File: config.mk
export PLATFORM = ihp-sg13g2
export DESIGN_NAME = cordic_vectoring
export DESIGN_NICKNAME = d
export VERILOG_FILES = /design/src/rtl/cordic_pkg.sv /design/src/rtl/cordic_vec_step.sv /design/src/rtl/cordic_vectoring.sv
export SDC_FILE = /design/constraint.sdc
export NUM_CORES = 1
export LEC_CHECK = 0
export ABC_AREA = 0
export BUFFER_PORTS_ARGS = -buffer_cell sg13g2_buf_2
export CORE_MARGIN = 25
export CORE_UTILIZATION = 40
export DETAILED_ROUTE_END_ITERATION = 10
export GPL_TIMING_DRIVEN = 0
export PLACE_DENSITY_LB_ADDON = 0.12
export SYNTH_ARGS = -nofsm -noshare
export SYNTH_HDL_FRONTEND = slang
export SYNTH_SLANG_ARGS = --single-unit
export TNS_END_PERCENT = 30
File: constraint.sdc
create_clock -name Clk_i -period 3.7 [get_ports Clk_i]
set_input_delay 0.555 -clock Clk_i [delete_from_list [all_inputs] [get_ports Clk_i]]
set_output_delay 0.555 -clock Clk_i [all_outputs]
set_load 0.01 [all_outputs]
File: src/rtl/cordic_pkg.sv
// Shared CORDIC constants: arctangent table, gain compensation, FSM encoding.
// Latency: n/a (constants and pure functions only).
// Backpressure: n/a.
package cordic_pkg;

    typedef enum logic [1:0] {
        ST_IDLE = 2'd0,
        ST_ITER = 2'd1,
        ST_FIN  = 2'd2
    } state_t;

    // Round(0.607253 * 2^15). This is the inverse of the accumulated CORDIC gain.
    localparam int KCOMP       = 19898;
    localparam int KCOMP_SHIFT = 15;

    // Half turn on a 32-bit phase scale. Narrower phases take the top bits.
    localparam logic [31:0] HALF_TURN = 32'h8000_0000;

    // atan(2^-k) on a scale of 2^32 per full turn.
    function automatic logic [31:0] atan_turn32(input int k);
        case (k)
            0:       return 32'h2000_0000;
            1:       return 32'h12E4_051E;
            2:       return 32'h09FB_385B;
            3:       return 32'h0511_11D4;
            4:       return 32'h028B_0D43;
            5:       return 32'h0145_D7E1;
            6:       return 32'h00A2_F61E;
            7:       return 32'h0051_7C55;
            8:       return 32'h0028_BE53;
            9:       return 32'h0014_5F2F;
            10:      return 32'h000A_2F98;
            11:      return 32'h0005_17CC;
            12:      return 32'h0002_8BE6;
            13:      return 32'h0001_45F3;
            14:      return 32'h0000_A2FA;
            15:      return 32'h0000_517D;
            16:      return 32'h0000_28BE;
            17:      return 32'h0000_145F;
            default: return 32'h0000_0000;
        endcase
    endfunction

    // atan(2^-k) rounded to a scale of 2^phase_w per turn (phase_w <= 32).
    function automatic logic [31:0] atan_lsb(input int k, input int phase_w);
        logic [32:0] r;
        if (phase_w >= 32) begin
            return atan_turn32(k);
        end
        r = {1'b0, atan_turn32(k)} + (33'd1 << (31 - phase_w));
        r = r >> (32 - phase_w);
        return r[31:0];
    endfunction

endpackage

File: src/rtl/cordic_vec_step.sv
// One vectoring-mode micro-rotation: steers y toward zero and accumulates the angle.
// Latency: combinational.
// Backpressure: none.
module cordic_vec_step #(
    parameter int XY_W    = 18,
    parameter int PHASE_W = 16,
    parameter int SH_W    = 4
) (
    input  logic signed [XY_W-1:0]    x_cur,
    input  logic signed [XY_W-1:0]    y_cur,
    input  logic signed [PHASE_W-1:0] z_cur,
    input  logic [SH_W-1:0]           shift,
    input  logic [PHASE_W-1:0]        atan_k,
    output logic signed [XY_W-1:0]    x_nxt,
    output logic signed [XY_W-1:0]    y_nxt,
    output logic signed [PHASE_W-1:0] z_nxt
);

    logic signed [XY_W-1:0] x_sh;
    logic signed [XY_W-1:0] y_sh;

    assign x_sh = x_cur >>> shift;
    assign y_sh = y_cur >>> shift;

    always_comb begin
        x_nxt = x_cur;
        y_nxt = y_cur;
        z_nxt = z_cur;
        if (y_cur[XY_W-1]) begin
            x_nxt = x_cur - y_sh;
            y_nxt = y_cur + x_sh;
            z_nxt = z_cur - atan_k;
        end else begin
            x_nxt = x_cur + y_sh;
            y_nxt = y_cur - x_sh;
            z_nxt = z_cur + atan_k;
        end
    end

endmodule

File: src/rtl/cordic_vectoring.sv
// Iterative vectoring CORDIC: (X, Y) -> atan2 phase and gain-compensated magnitude.
// Latency: ITER+2 edges from accepted Start_i to Done_o visible; one step per clock.
// Backpressure: Start_i is ignored while Busy_o is high; no queueing.
module cordic_vectoring
    import cordic_pkg::*;
#(
    parameter int DATA_W  = 16,
    parameter int PHASE_W = 16,
    parameter int ITER    = 16
) (
    input  logic               Clk_i,
    input  logic               Rst_i,
    input  logic               Start_i,
    input  logic [DATA_W-1:0]  X_i,
    input  logic [DATA_W-1:0]  Y_i,
    output logic               Busy_o,
    output logic               Done_o,
    output logic [PHASE_W-1:0] Phase_o,
    output logic [DATA_W-1:0]  Mag_o
);

    localparam int IW    = DATA_W + 2;
    localparam int CNT_W = $clog2(ITER + 1);
    localparam int SH_W  = $clog2(PHASE_W);
    localparam logic [PHASE_W-1:0] HALF = HALF_TURN[31 -: PHASE_W];

    state_t state_q;
    state_t state_d;

    logic signed [IW-1:0]      x_q, y_q, x_nxt, y_nxt;
    logic signed [IW-1:0]      x_ext, y_ext;
    logic signed [PHASE_W-1:0] z_q, z_nxt;
    logic [CNT_W-1:0]          cnt_q;
    logic                      zero_q;
    logic                      capture, step_en, finish;
    logic [31:0]               atan_full;
    logic [PHASE_W-1:0]        atan_k;
    logic [IW+KCOMP_SHIFT-1:0] prod;
    logic [DATA_W-1:0]         mag_full;

    assign x_ext = {{2{X_i[DATA_W-1]}}, X_i};
    assign y_ext = {{2{Y_i[DATA_W-1]}}, Y_i};

    always_comb begin
        atan_full = atan_lsb(int'(cnt_q), PHASE_W);
    end
    assign atan_k = atan_full[PHASE_W-1:0];

    cordic_vec_step #(
        .XY_W    (IW),
        .PHASE_W (PHASE_W),
        .SH_W    (SH_W)
    ) u_step (
        .x_cur  (x_q),
        .y_cur  (y_q),
        .z_cur  (z_q),
        .shift  (SH_W'(cnt_q)),
        .atan_k (atan_k),
        .x_nxt  (x_nxt),
        .y_nxt  (y_nxt),
        .z_nxt  (z_nxt)
    );

    // x is non-negative after the right-half-plane pre-rotation, so an unsigned multiply is safe.
    assign prod     = {{KCOMP_SHIFT{1'b0}}, x_q} * (IW + KCOMP_SHIFT)'(KCOMP);
    assign mag_full = DATA_W'(prod >> KCOMP_SHIFT);

    always_ff @(posedge Clk_i or negedge Rst_i) begin
        if (!Rst_i) begin
            state_q <= ST_IDLE;
        end else begin
            state_q <= state_d;
        end
    end

    always_comb begin
        state_d = state_q;
        unique case (state_q)
            ST_IDLE: if (Start_i) state_d = ST_ITER;
            ST_ITER: if (cnt_q == CNT_W'(ITER - 1)) state_d = ST_FIN;
            ST_FIN:  state_d = ST_IDLE;
            default: state_d = ST_IDLE;
        endcase
    end

    always_comb begin
        capture = (state_q == ST_IDLE) && Start_i;
        step_en = (state_q == ST_ITER);
        finish  = (state_q == ST_FIN);
        Busy_o  = (state_q != ST_IDLE);
    end

    always_ff @(posedge Clk_i or negedge Rst_i) begin
        if (!Rst_i) begin
            x_q     <= '0;
            y_q     <= '0;
            z_q     <= '0;
            cnt_q   <= '0;
            zero_q  <= 1'b0;
            Done_o  <= 1'b0;
            Phase_o <= '0;
            Mag_o   <= '0;
        end else begin
            Done_o <= finish;
            if (capture) begin
                cnt_q  <= '0;
                zero_q <= (X_i == '0) && (Y_i == '0);
                // Left half-plane: rotate by a half turn; +half and -half share one encoding.
                if (X_i[DATA_W-1]) begin
                    x_q <= -x_ext;
                    y_q <= -y_ext;
                    z_q <= HALF;
                end else begin
                    x_q <= x_ext;
                    y_q <= y_ext;
                    z_q <= '0;
                end
            end else if (step_en) begin
                x_q   <= x_nxt;
                y_q   <= y_nxt;
                z_q   <= z_nxt;
                cnt_q <= cnt_q + 1'b1;
            end
            if (finish) begin
                Phase_o <= zero_q ? '0 : z_q;
                Mag_o   <= zero_q ? '0 : mag_full;
            end
        end
    end

endmodule

## After elaboration in Yosys (flattened, before gate mapping)

Memories as Yosys holds them, arrays and structs flattened.
Cells that the tools add are included.

| storage, ports and cells | value |
|---|---|
| memory bits (writable) | 0 |
| flip-flop bits (word level) | 93 |
| latch bits | 0 |
| memories | 1 |
| ROM bits | 960 |
| output and inout port bits | 34 |
| word-level logic and storage cells | 55 |

Memory list:

| memory | words | bits a word | rd ports | clocked after Yosys merged registers in | write ports | RTL line | RTL |
|---|---|---|---|---|---|---|---|
| (name not given) | 32 | 30 | 1 | 0 | 0 | cordic_pkg.sv:21 | `case (k)` |

| cells by class | value |
|---|---|
| reductions and logical operators | 8 |
| mux-type cells | 19 |
| multipliers | 1 |
| shift-type cells | 2 |
| eq/ne operators | 5 |
| order comparisons | 0 |
| bitwise gates (word level) | 0 |
| div/mod/pow operators | 0 |
| $add $sub $neg | 10 |

Operators with widths:

| cell | number |
|---|---|
| 18-bit two-way mux | 8 |
| 16-bit two-way mux | 6 |
| 18-bit adder | 2 |
| 16-bit negator with 18-bit output | 2 |
| 18-bit by 4-bit >>> shifter with 18-bit output | 2 |
| 18-bit subtractor | 2 |
| 32-bit by 16-bit adder with 32-bit output, second input constant | 1 |
| 16-bit logical NOT | 2 |
| 18-bit by 14-bit multiplier with 30-bit output, second input constant | 1 |
| 16-bit adder | 1 |
| 16-bit subtractor | 1 |
| 5-bit two-way mux | 2 |
| 5-bit by 1-bit adder with 5-bit output, second input constant | 1 |
| 5-bit by 4-bit equality test with 1-bit output, second input constant | 1 |
| 2-bit two-way mux | 2 |
| 2-bit case mux with 2 select lines | 1 |
| 2-bit nonzero test | 2 |
| 2-bit by 1-bit equality test with 1-bit output, second input constant | 1 |
| 2-bit equality test, second input constant | 1 |
| 1-bit logical AND | 2 |
| 2-bit logical NOT | 1 |
| 2-bit by 1-bit inequality test with 1-bit output, second input constant | 1 |
| 2-bit inequality test, second input constant | 1 |
| 2-bit AND reduction | 1 |

## Longest topological paths before layout

Gate-level depths: netlist (run 1).
An unclocked memory read counts as a cell.

| logic depth | value |
|---|---|
| depth in word-level cells | 6 |
| depth in mapped cells | 29 |
| mapped depth without buffers | 21 |

## Hierarchy

From an unflattened synthesis (run 1), not the netlist that was laid out.

| second synthesis, totals | value |
|---|---|
| cells, all modules | 3127 |
| area total of the unflattened synthesis | 37420.8 sq um |

By module, submodules not included:

| module | times used | area an instance (sq um) | cells an instance |
|---|---|---|---|
| cordic_vectoring | 1 | 25490.2 | 2125 |
| cordic_vec_step | 1 | 11930.5 | 1002 |

## Worst setup path before layout (run 1)

OpenSTA, ideal clock, no wires.

| timing | value |
|---|---|
| path kind | flip-flop to flip-flop |
| start point | reg cnt_q[2] |
| end point | reg y_q[17] |
| cell stages (with the launch flop) | 27 |
| library setup time | 0.139 ns |
| data arrival time | 3.107 ns |
| setup slack | 0.454 ns |
| path buffers | 5 |
| path through | dfrbpq_1 > buf_8 > buf_8 > mux2_1 > mux4_1 > inv_2 > nand3_1 > buf_2 > a221oi_1 > buf_4 > mux2_1 > a221oi_1 > a221oi_1 > or4_1 > buf_4 > a221oi_1 > nand3_1 > nand3_1 > a221oi_1 > nor4_1 > a21oi_2 > a21oi_1 > nor2_1 > a21o_1 > o21ai_1 > xor2_1 > a221oi_1 |

| between the ends | value |
|---|---|
| longest elaborated chain between the ends | 5 |
| elaborated cells between the ends (all ways) | 6 |

Ends and longest elaborated chain:

| item | RTL line | RTL |
|---|---|---|
| start, declared | cordic_vectoring.sv:33 | `logic [CNT_W-1:0] cnt_q;` |
| start signal, assigned | cordic_vectoring.sv:122 | `cnt_q <= cnt_q + 1'b1;` |
| 18-bit by 4-bit >>> shifter with 18-bit output * | cordic_vec_step.sv:22 | `assign x_sh = x_cur >>> shift;` |
| 18-bit subtractor / 18-bit adder (equally long branches) | cordic_vec_step.sv:35, cordic_vec_step.sv:31 |  |
| 18-bit two-way mux * | cordic_vec_step.sv:29 | `if (y_cur[XY_W-1]) begin` |
| 18-bit two-way mux * | cordic_vectoring.sv:118 | `end else if (step_en) begin` |
| 18-bit two-way mux * | cordic_vectoring.sv:105 | `if (capture) begin` |
| end signal, assigned | cordic_vectoring.sv:111 | `y_q <= -y_ext;` |
| end signal, assigned | cordic_vectoring.sv:115 | `y_q <= y_ext;` |
| end signal, assigned | cordic_vectoring.sv:120 | `y_q <= y_nxt;` |
| end, declared | cordic_vectoring.sv:30 | `logic signed [IW-1:0] x_q, y_q, x_nxt, y_nxt;` |

Mark *: on every way between the ends. The rest lies on a longest branch, timed or not. The select of a mux whose other input is x is not followed.
A chain may end at the register's enable or synchronous reset.

## Final worst setup path (run 1)

Same ends and word-level chain as after synthesis.

==> results of run 1 <==
-- through the flow --
step	std cells	TNS [ns]	hold slack, ns	utilization (%)
CTS	3144	-0.04972	0.2828	46.74
detailed placement	2945	-29.50	0.2753	42.99
finish	3241	-0.07758	0.2790	48.97
floorplan	2691	0	0.2696	-
global placement	2758	-0.07178	0.2714	41.26
global route	3241	-2.462	0.2945	48.97
-- logic make-up after synthesis --
kind of cell / after synthesis / synth area share [%]
mux: 111 / 8.250
buf+inv: 405 / 11.86
compound gates: 710 / 22.70
flops: 93 / 14.28
simple gates: 1033 / 27.50
xor+xnor: 339 / 15.42
-- layer usage --
layer	share of wire [%]	up-vias
Metal4	8.2	36
Metal5	0.28	-
Metal1	-	10322
Metal2	45	10027
Metal3	46	1147
-- sequential cells by signal (all words and copies together) (netlist names) --
register and flops:
Done_o 1, Mag_o 16, Phase_o 16, cnt_q 5
state_q 2, x_q 18, y_q 18, z_q 16
zero_q 1
-- worst register-to-register path, delay by kind of cell, from the launching register on --
kind | cells | stage delay (ns)
compound gates | 10 | 1.27
simple gates | 6 | 0.77
buf+inv | 8 | 0.69
mux | 3 | 0.57
flops | 1 | 0.19
xor+xnor | 1 | 0.12
-- cell usage in the layout (no fill, tap or decap), drive strengths merged --
cell type	count
mux4	31
nor4	10
a22oi	65
and2	49
xnor2	264
nand2	262
and4	7
a221oi	60
inv	96
a21o	87
nor2	272
a21oi	226
nand3b	15
nand2b	86
mux2	80
nor3	107
buf	859
or2	49
or4	3
nand3	65
xor2	75
nor2b	67
dfrbpq	93
and3	20
o21ai	272
or3	9
nand4	12
-- how the worst min path moves through the flow --
stage / cells past startpoint / slack (ns) / end
finish: 2 / 0.28 / Mag_o[9]
global route: 2 / 0.29 / Phase_o[11]
CTS: 2 / 0.28 / Mag_o[9]
detailed placement: 2 / 0.28 / Mag_o[9]
global placement: 2 / 0.27 / Mag_o[6]
floorplan: 1 / 0.27 / z_q[9]
-- area by class of cell --
type                            count  area share, %
Clock buffer                       17          1.998
Clock inverter                      3        0.04231
Buffer                            301          8.871
Sequential cell                    93          11.83
Multi-Input combinational cell   2193          62.12
Timing Repair Buffer              541          13.75
Inverter                           93          1.382
-- repair_timing --
action	CTS	global route
setup endpoints to repair	47	27
pin swaps	98	114
setup buffers	182	119
gates resized for setup	192	164
==> results_dict.tcl, run 1 <==
set metrics [dict create \
    placed_area_sq_mm 0.03388 \
    drive_gt1_share_pct 15.67 \
    clkTransAtPathRegs_ns 0.03 \
    cp_data_arrival_time_ns 3.84 \
    critPathTopFamily "compound AO/OA/AOI/OAI gates" \
    cp_max_fo 8 \
    ys_seq_area_share_pct 14.28 \
    syn_nets 2726 \
    critPathLaunch "cnt_q[2]" \
    max_freq_mhz 266.6 \
    core_sq_mm 0.07881 \
    regArea_sq_mm 0.004567 \
    syn_area_per_cell_sq_um 11.86 \
    yosysMostFrequentCell "o21ai_1" \
    slew_viol_final 0 \
    fin_crit_ns 3.752 \
    hold_path_class "register to register" \
    synth_top_cells_by_area "dfrbpq_1, xnor2_1, o21ai_1" \
    drt_iter0_drc 1898 \
    grt_usage_pct 11.82 \
    place_ws_ns -1.355 \
    cts_tree "built" \
    io_buffers 67 \
    rows 74 \
    n_fill_cell 4928 \
    yosysTopAreaCell "dfrbpq_1" \
    grt_pass1_vias 20327 \
    startpoint_type "register" \
    diodes 0 \
    ctsHoldBuffers 0 \
    path_depth 28 \
    drv_fanout 1 \
    die_w_microns 332.5 \
    dr_total_vias 21532 \
    cts_sinks 93 \
    rr_startpoint "cnt_q[2]" \
    synthToLayoutAreaGrowth_pct 20.94 \
    routed_wl_microns 104400 \
    yosys.area.top_type_share_pct 14.28 \
    crit_path_end_kind "register" \
    clk_path_buf_depth 2 \
    reg2reg_to "y_q[17]" \
    worstMarginPinSlew_ns 0.4741 \
    via_per_inst 6.644 \
    wire_per_inst_microns 32.22 \
    grtUsagemetal3_pct 19.93 \
    wl_metal4_microns 8514 \
    final_nets 3275 \
    use_metal4_pct 0.9774 \
    syn_inst 2691 \
    grt_busiest_layer "Metal2" \
    antenna_left 0 \
    dieArea_sq_mm 0.1105 \
    die_y_microns 332.5 \
    numCtsBuffers 17 \
    io_pins 69 \
    status "complete, but fails checks" \
    gp_congestion 0.5620 \
    slowest_stage "a221oi_1" \
    grt_max_degree 17 \
    fin_skew_ns 0.02547 \
    crit_top_cell "a221oi_1" \
    critPathMaxStageDelay_ns 0.25 \
    ys_ff_latch 93 \
    grt_pass1_wl_microns 150700 \
    finalHoldViolations 0 \
    metal2Wirelength_microns 47320 \
    setup_viol 2 \
    final_cell_area_sq_mm 0.03860 \
    crit_path_end "y_q[17]" \
    netlist_top_cells_count "o21ai_1, nor2_1, xnor2_1, nand2_1, a21oi_1" \
    yosys_warnings 1 \
    route.detailed.drc 0 \
    finalWorstSetupSlack_ns -0.05162 \
    r2r_cells 28 \
    cap_violations 0 \
    grt_overflow 0 \
    nWellTaps 0 \
    root_buffer "buf_16" \
    ys.flop_type "dfrbpq_1" \
    multi_input_area_sq_mm 0.02398 \
    reg2reg_slack_ns -0.05 \
    htree_levels 4 \
    critPathKind "register to register" \
    finalCritPeriodShare_pct 101.4 \
    holdCritStartpoint "Mag_o[9]" \
    required_ns 3.79 \
    first_pass_iters 6 \
    dr_wl_metal3_microns 48300 \
    cp.buffers_inverters 8 \
    antenna_found_initial 0 \
    violations "max-fanout violations, negative setup slack" \
    start_util_pct 40.49 \
    dp_hpwl_microns 83100 \
    syn-cell-area_sq_mm 0.03191 \
    worstSkewPairLatency_ns 0.24 \
    slew_headroom_pct 81.09 \
    rsz0062_at_grt "yes" \
    grtUsagemetal2_pct 27.11 \
    synth_cell_types 40 \
]
Power of run 1 is left out: the tool's default activity adds up to more than one toggle a clock period on the data nets, which glitch-free logic cannot reach.
==> run 2, diff against run 1 <==
--- a/config.mk
+++ b/config.mk
@@ -8,7 +8,7 @@
 export ABC_AREA = 0
 export BUFFER_PORTS_ARGS = -buffer_cell sg13g2_buf_2
 export CORE_MARGIN = 25
-export CORE_UTILIZATION = 40
+export CORE_UTILIZATION = 59
 export DETAILED_ROUTE_END_ITERATION = 10
 export GPL_TIMING_DRIVEN = 0
 export PLACE_DENSITY_LB_ADDON = 0.12
==> results_dict.tcl, run 2 (synthesized netlist as in run 1, its figures left out) <==
set metrics [dict create \
    status "complete, but fails checks" \
    violations "max-fanout violations, negative setup slack" \
    slowest_stage "mux4_1" \
    clkTransAtPathRegs_ns 0.03 \
    wire_per_inst_microns 30.75 \
    die_y_microns 282.6 \
    dp_hpwl_microns 75170 \
    drt_iter0_drc 2536 \
    synthToLayoutAreaGrowth_pct 20.63 \
    route.detailed.drc 0 \
    via_per_inst 6.987 \
    placed_area_sq_mm 0.03388 \
    hold_end "Phase_o[11]" \
    rr_startpoint "cnt_q[2]" \
    die_w_microns 282.6 \
    finalWorstSetupSlack_ns -0.04961 \
    required_ns 3.87 \
    routed_wl_microns 99080 \
    final_cell_area_sq_mm 0.03850 \
    largest_registers "x_q: 18 flops, y_q: 18 flops" \
    slew_headroom_pct 85.39 \
    fin_cells 3222 \
    worstMarginPinSlew_ns 0.3663 \
    grt_pass1_vias 19884 \
    holdCritStartpoint "Phase_o[11]" \
    cp_max_fo 6 \
    critPathLaunch "cnt_q[2]" \
    diodes 0 \
    nWellTaps 0 \
    grt_usage_pct 14.96 \
    crit_top_cell "a221oi_1" \
    finalHoldViolations 0 \
    reg2reg_slack_ns -0.05 \
    hold_path_class "register to register" \
    cap_violations 0 \
    placed_cells_incl_taps 2945 \
    first_pass_iters 7 \
    root_buffer "buf_8" \
    holdWs_ns 0.2824 \
    hold_path_depth 2 \
    dr_total_vias 22511 \
    start_util_pct 59.70 \
    grt_overflow 0 \
    n_fill_cell 2629 \
    setup_viol 5 \
    final_cell_mix "buf_1, o21ai_1, xnor2_1" \
    io_buffers 67 \
    crit_path_end_kind "register" \
    core_sq_mm 0.05346 \
    layout_commonest_cell "buf_1" \
    rows 61 \
    cp_data_arrival_time_ns 3.92 \
    regArea_sq_mm 0.004561 \
    gp_congestion 0.5941 \
    final_nets 3256 \
    startpoint_type "register" \
    drive_gt1_share_pct 15.89 \
    multi_input_area_sq_mm 0.02402 \
    drv_fanout 1 \
    grt_max_degree 17 \
    antenna_found_initial 0 \
    fin_crit_ns 3.750 \
    ctsHoldBuffers 0 \
    fin_skew_ns 0.02162 \
    rsz0062_at_grt "yes" \
    cts_tree "built" \
    finalCritPeriodShare_pct 101.3 \
    cts_sinks 93 \
    numCtsBuffers 17 \
    grt_pass1_wl_microns 140500 \
    htree_levels 4 \
    max_freq_mhz 266.7 \
    dieArea_sq_mm 0.07985 \
    critPathKind "register to register" \
    antenna_left 0 \
    r2r_cells 27 \
    critPathMaxStageDelay_ns 0.28 \
    finalSetupTns_ns -0.1133 \
    slew_viol_final 0 \
    reg2reg_to "y_q[17]" \
    io_pins 69 \
    worstSkewPairLatency_ns 0.31 \
    clk_path_buf_depth 2 \
]
==> run 2: final cells by class <==
cell class | count | area share (%)
Buffer | 301 | 8.988
Clock inverter | 3 | 0.04242
Multi-Input combinational cell | 2193 | 62.39
Timing Repair Buffer | 522 | 13.41
Sequential cell | 93 | 11.85
Inverter | 93 | 1.371
Clock buffer | 17 | 1.946
==> run 2: through the flow <==
stage / utilization, % / setup WS [ns]
after global placement: 60.84 / 0.006358
after CTS: 67.25 / -0.004658
after global routing: 72.02 / -0.2009
final: 72.02 / -0.04961
after detailed placement: 63.37 / -1.278
after floorplan: - / 0.4536
==> run 2: how the worst max path moves through the flow <==
stage,cells past startpoint,slack (ns),end
final,27,-0.05,y_q[17]
after global routing,28,-0.20,y_q[17]
after CTS,31,-0.005,Mag_o[12]
after detailed placement,31,-1.28,x_q[15]
after global placement,26,0.006,y_q[17]
after floorplan,26,0.45,y_q[17]
==> run 2: metal layers <==
metal,wire (microns),global-route usage [%]
Metal4,13630,2.167
Metal2,41540,34.26
Metal3,42920,24.46
Metal5,993,0.08980
==> run 2: repair_timing <==
item / CTS / global route
endpoints found under the setup margin: 46 / 27
pin swaps: 82 / 184
gates resized for setup: 152 / 211
setup buffers: 100 / 175
==> run 2: worst max-delay path, delay by kind of cell, from the launching register on <==
| kind | cells | cell delay (ns) |
|---|---|---|
| AND/OR/NAND/NOR | 6 | 0.81 |
| flip-flops | 1 | 0.22 |
| multiplexers | 3 | 0.63 |
| XOR/XNOR | 1 | 0.10 |
| AO/OA/AOI/OAI | 10 | 1.23 |
| buffers and inverters | 7 | 0.63 |
Power of run 2 is left out for the same reason.
==> run 3, diff against run 2 <==
==> constraint.sdc (replaced) <==
create_clock -name Clk_i -period 3.7 [get_ports Clk_i]
set_input_delay 0 -clock Clk_i [delete_from_list [all_inputs] [get_ports Clk_i]]
set_output_delay 0 -clock Clk_i [all_outputs]
set_load 0.01 [all_outputs]
==> results_dict.tcl, run 3 (synthesized netlist as in run 1, its figures left out) <==
set metrics [dict create \
    required_ns 3.87 \
    fin_crit_ns 3.773 \
    grtUsagemetal3_pct 24.54 \
    numCtsBuffers 17 \
    largest_registers "x_q: 18 flops, y_q: 18 flops" \
    clkTransAtPathRegs_ns 0.03 \
    crit_top_cell "a221oi_1" \
    slew_headroom_pct 85.06 \
    critPathMaxStageDelay_ns 0.24 \
    first_pass_iters 11 \
    drt_iter0_drc 2352 \
    route.detailed.drc 1 \
    final_nets 3287 \
    grtUsagemetal2_pct 34.67 \
    dieArea_sq_mm 0.07985 \
    antenna_left 0 \
    htree_levels 4 \
    via_per_inst 6.945 \
    drv_fanout 1 \
    final_cell_mix "buf_1, o21ai_1, xnor2_1" \
    finalCritPeriodShare_pct 102.0 \
    cts_tree "built" \
    diodes 0 \
    die_y_microns 282.6 \
    rsz0062_at_grt "yes" \
    n_fill_cell 2586 \
    layout_commonest_cell "buf_1" \
    rows 61 \
    multi_input_area_sq_mm 0.02402 \
    start_util_pct 59.70 \
    grt_pass1_wl_microns 141600 \
    cp_data_arrival_time_ns 3.95 \
    critPathKind "register to register" \
    critPathTopFamily "compound AO/OA/AOI/OAI gates" \
    hold_path_class "input pin to register" \
    status "complete, but fails checks" \
    rr_startpoint "cnt_q[1]" \
    cp_max_fo 6 \
    grt_pass1_vias 20023 \
    max_freq_mhz 265.1 \
    slew_viol_final 0 \
    cp.buffers_inverters 6 \
    antenna_found_initial 0 \
    utilization_pct 72.96 \
    critPathLaunch "cnt_q[1]" \
    grt_busiest_layer "Metal2" \
    io_pins 69 \
    dr_total_vias 22593 \
    nWellTaps 0 \
    setup_viol 4 \
    worstMarginPinSlew_ns 0.3746 \
    root_buffer "buf_8" \
    metal2Wirelength_microns 42310 \
    slowest_stage "or4_1" \
    die_w_microns 282.6 \
    grt_max_degree 17 \
    holdCritStartpoint "X_i[13]" \
    clk_path_buf_depth 2 \
    grt_usage_pct 15.07 \
    cap_violations 0 \
    io_buffers 67 \
    violations "design-rule violations, max-fanout violations, negative setup slack" \
    synthToLayoutAreaGrowth_pct 22.22 \
    wl_metal4_microns 13570 \
    grt_overflow 0 \
    regArea_sq_mm 0.004561 \
    wire_per_inst_microns 30.75 \
    fin_skew_ns 0.02276 \
    finalHoldViolations 0 \
    core_sq_mm 0.05346 \
    cts_sinks 93 \
    worstSkewPairLatency_ns 0.31 \
    dr_wl_metal3_microns 43170 \
    use_metal4_pct 2.161 \
    drive_gt1_share_pct 15.74 \
    routed_wl_microns 100000 \
    dp_hpwl_microns 75170 \
    startpoint_type "register" \
    gp_congestion 0.5941 \
    crit_path_end_kind "register" \
    finalWorstSetupSlack_ns -0.07259 \
]
run 3: cell count changes in the layout (fill, tap and decap cells not counted):
cell,before,now
dlygate4sd3_1,0,31
run 3: worst paths after layout:
check	to	slack, ns	cells past startpoint
worst min register to register	Phase_o[13]	0.28	2
worst max register to register	y_q[17]	-0.07	27
min in group asynchronous	x_q[10]	0.19	2
worst max-delay path	y_q[17]	-0.07	27
max in group asynchronous	z_q[11]	2.34	7
worst min-delay path	x_q[13]	0.03	4
run 3: stage by stage:
stage	instances	hold slack (ns)	TNS, ns	instance area (sq um)	setup slack (ns)
final	3253	0.02728	-0.1283	39000	-0.07259
after global routing	3253	0.03459	-2.234	39000	-0.1973
after CTS	3094	0.005285	-0.009020	36460	-0.004658
after detailed placement	2945	0.2331	-29.62	33880	-1.278
after global placement	2758	0.2326	0	32520	0.006358
after floorplan	2691	0.09701	0	31910	0.4536
run 3: tightest hold or removal path, delay by kind of cell:
family                 cells  cell delay [ns]
buffers and inverters      1             0.08
XOR/XNOR                   1             0.08
AND/OR/NAND/NOR            1             0.08
AO/OA/AOI/OAI              1             0.04
run 3: area by class of cell:
type | count | share of cell area [%]
inverter | 93 | 1.354
multi-input combinational | 2193 | 61.58
clock inverter | 3 | 0.04187
clock buffer | 17 | 1.921
sequential | 93 | 11.69
buffer | 301 | 8.871
timing repair buffer | 553 | 14.54
run 3: metal layers:
layer,vias up,share of wire [%]
Metal1,10343,-
Metal2,10278,42
Metal3,1855,43
Metal4,117,14
Metal5,-,0.97
run 3: what timing repair did:
action	in CTS	in global routing
resized for setup	152	211
endpoints found under the setup margin	46	27
setup buffers	100	175
hold buffers	31	0
pin swaps	82	184
endpoints found under the hold margin	31	0
Power of run 3 is left out for the same reason.
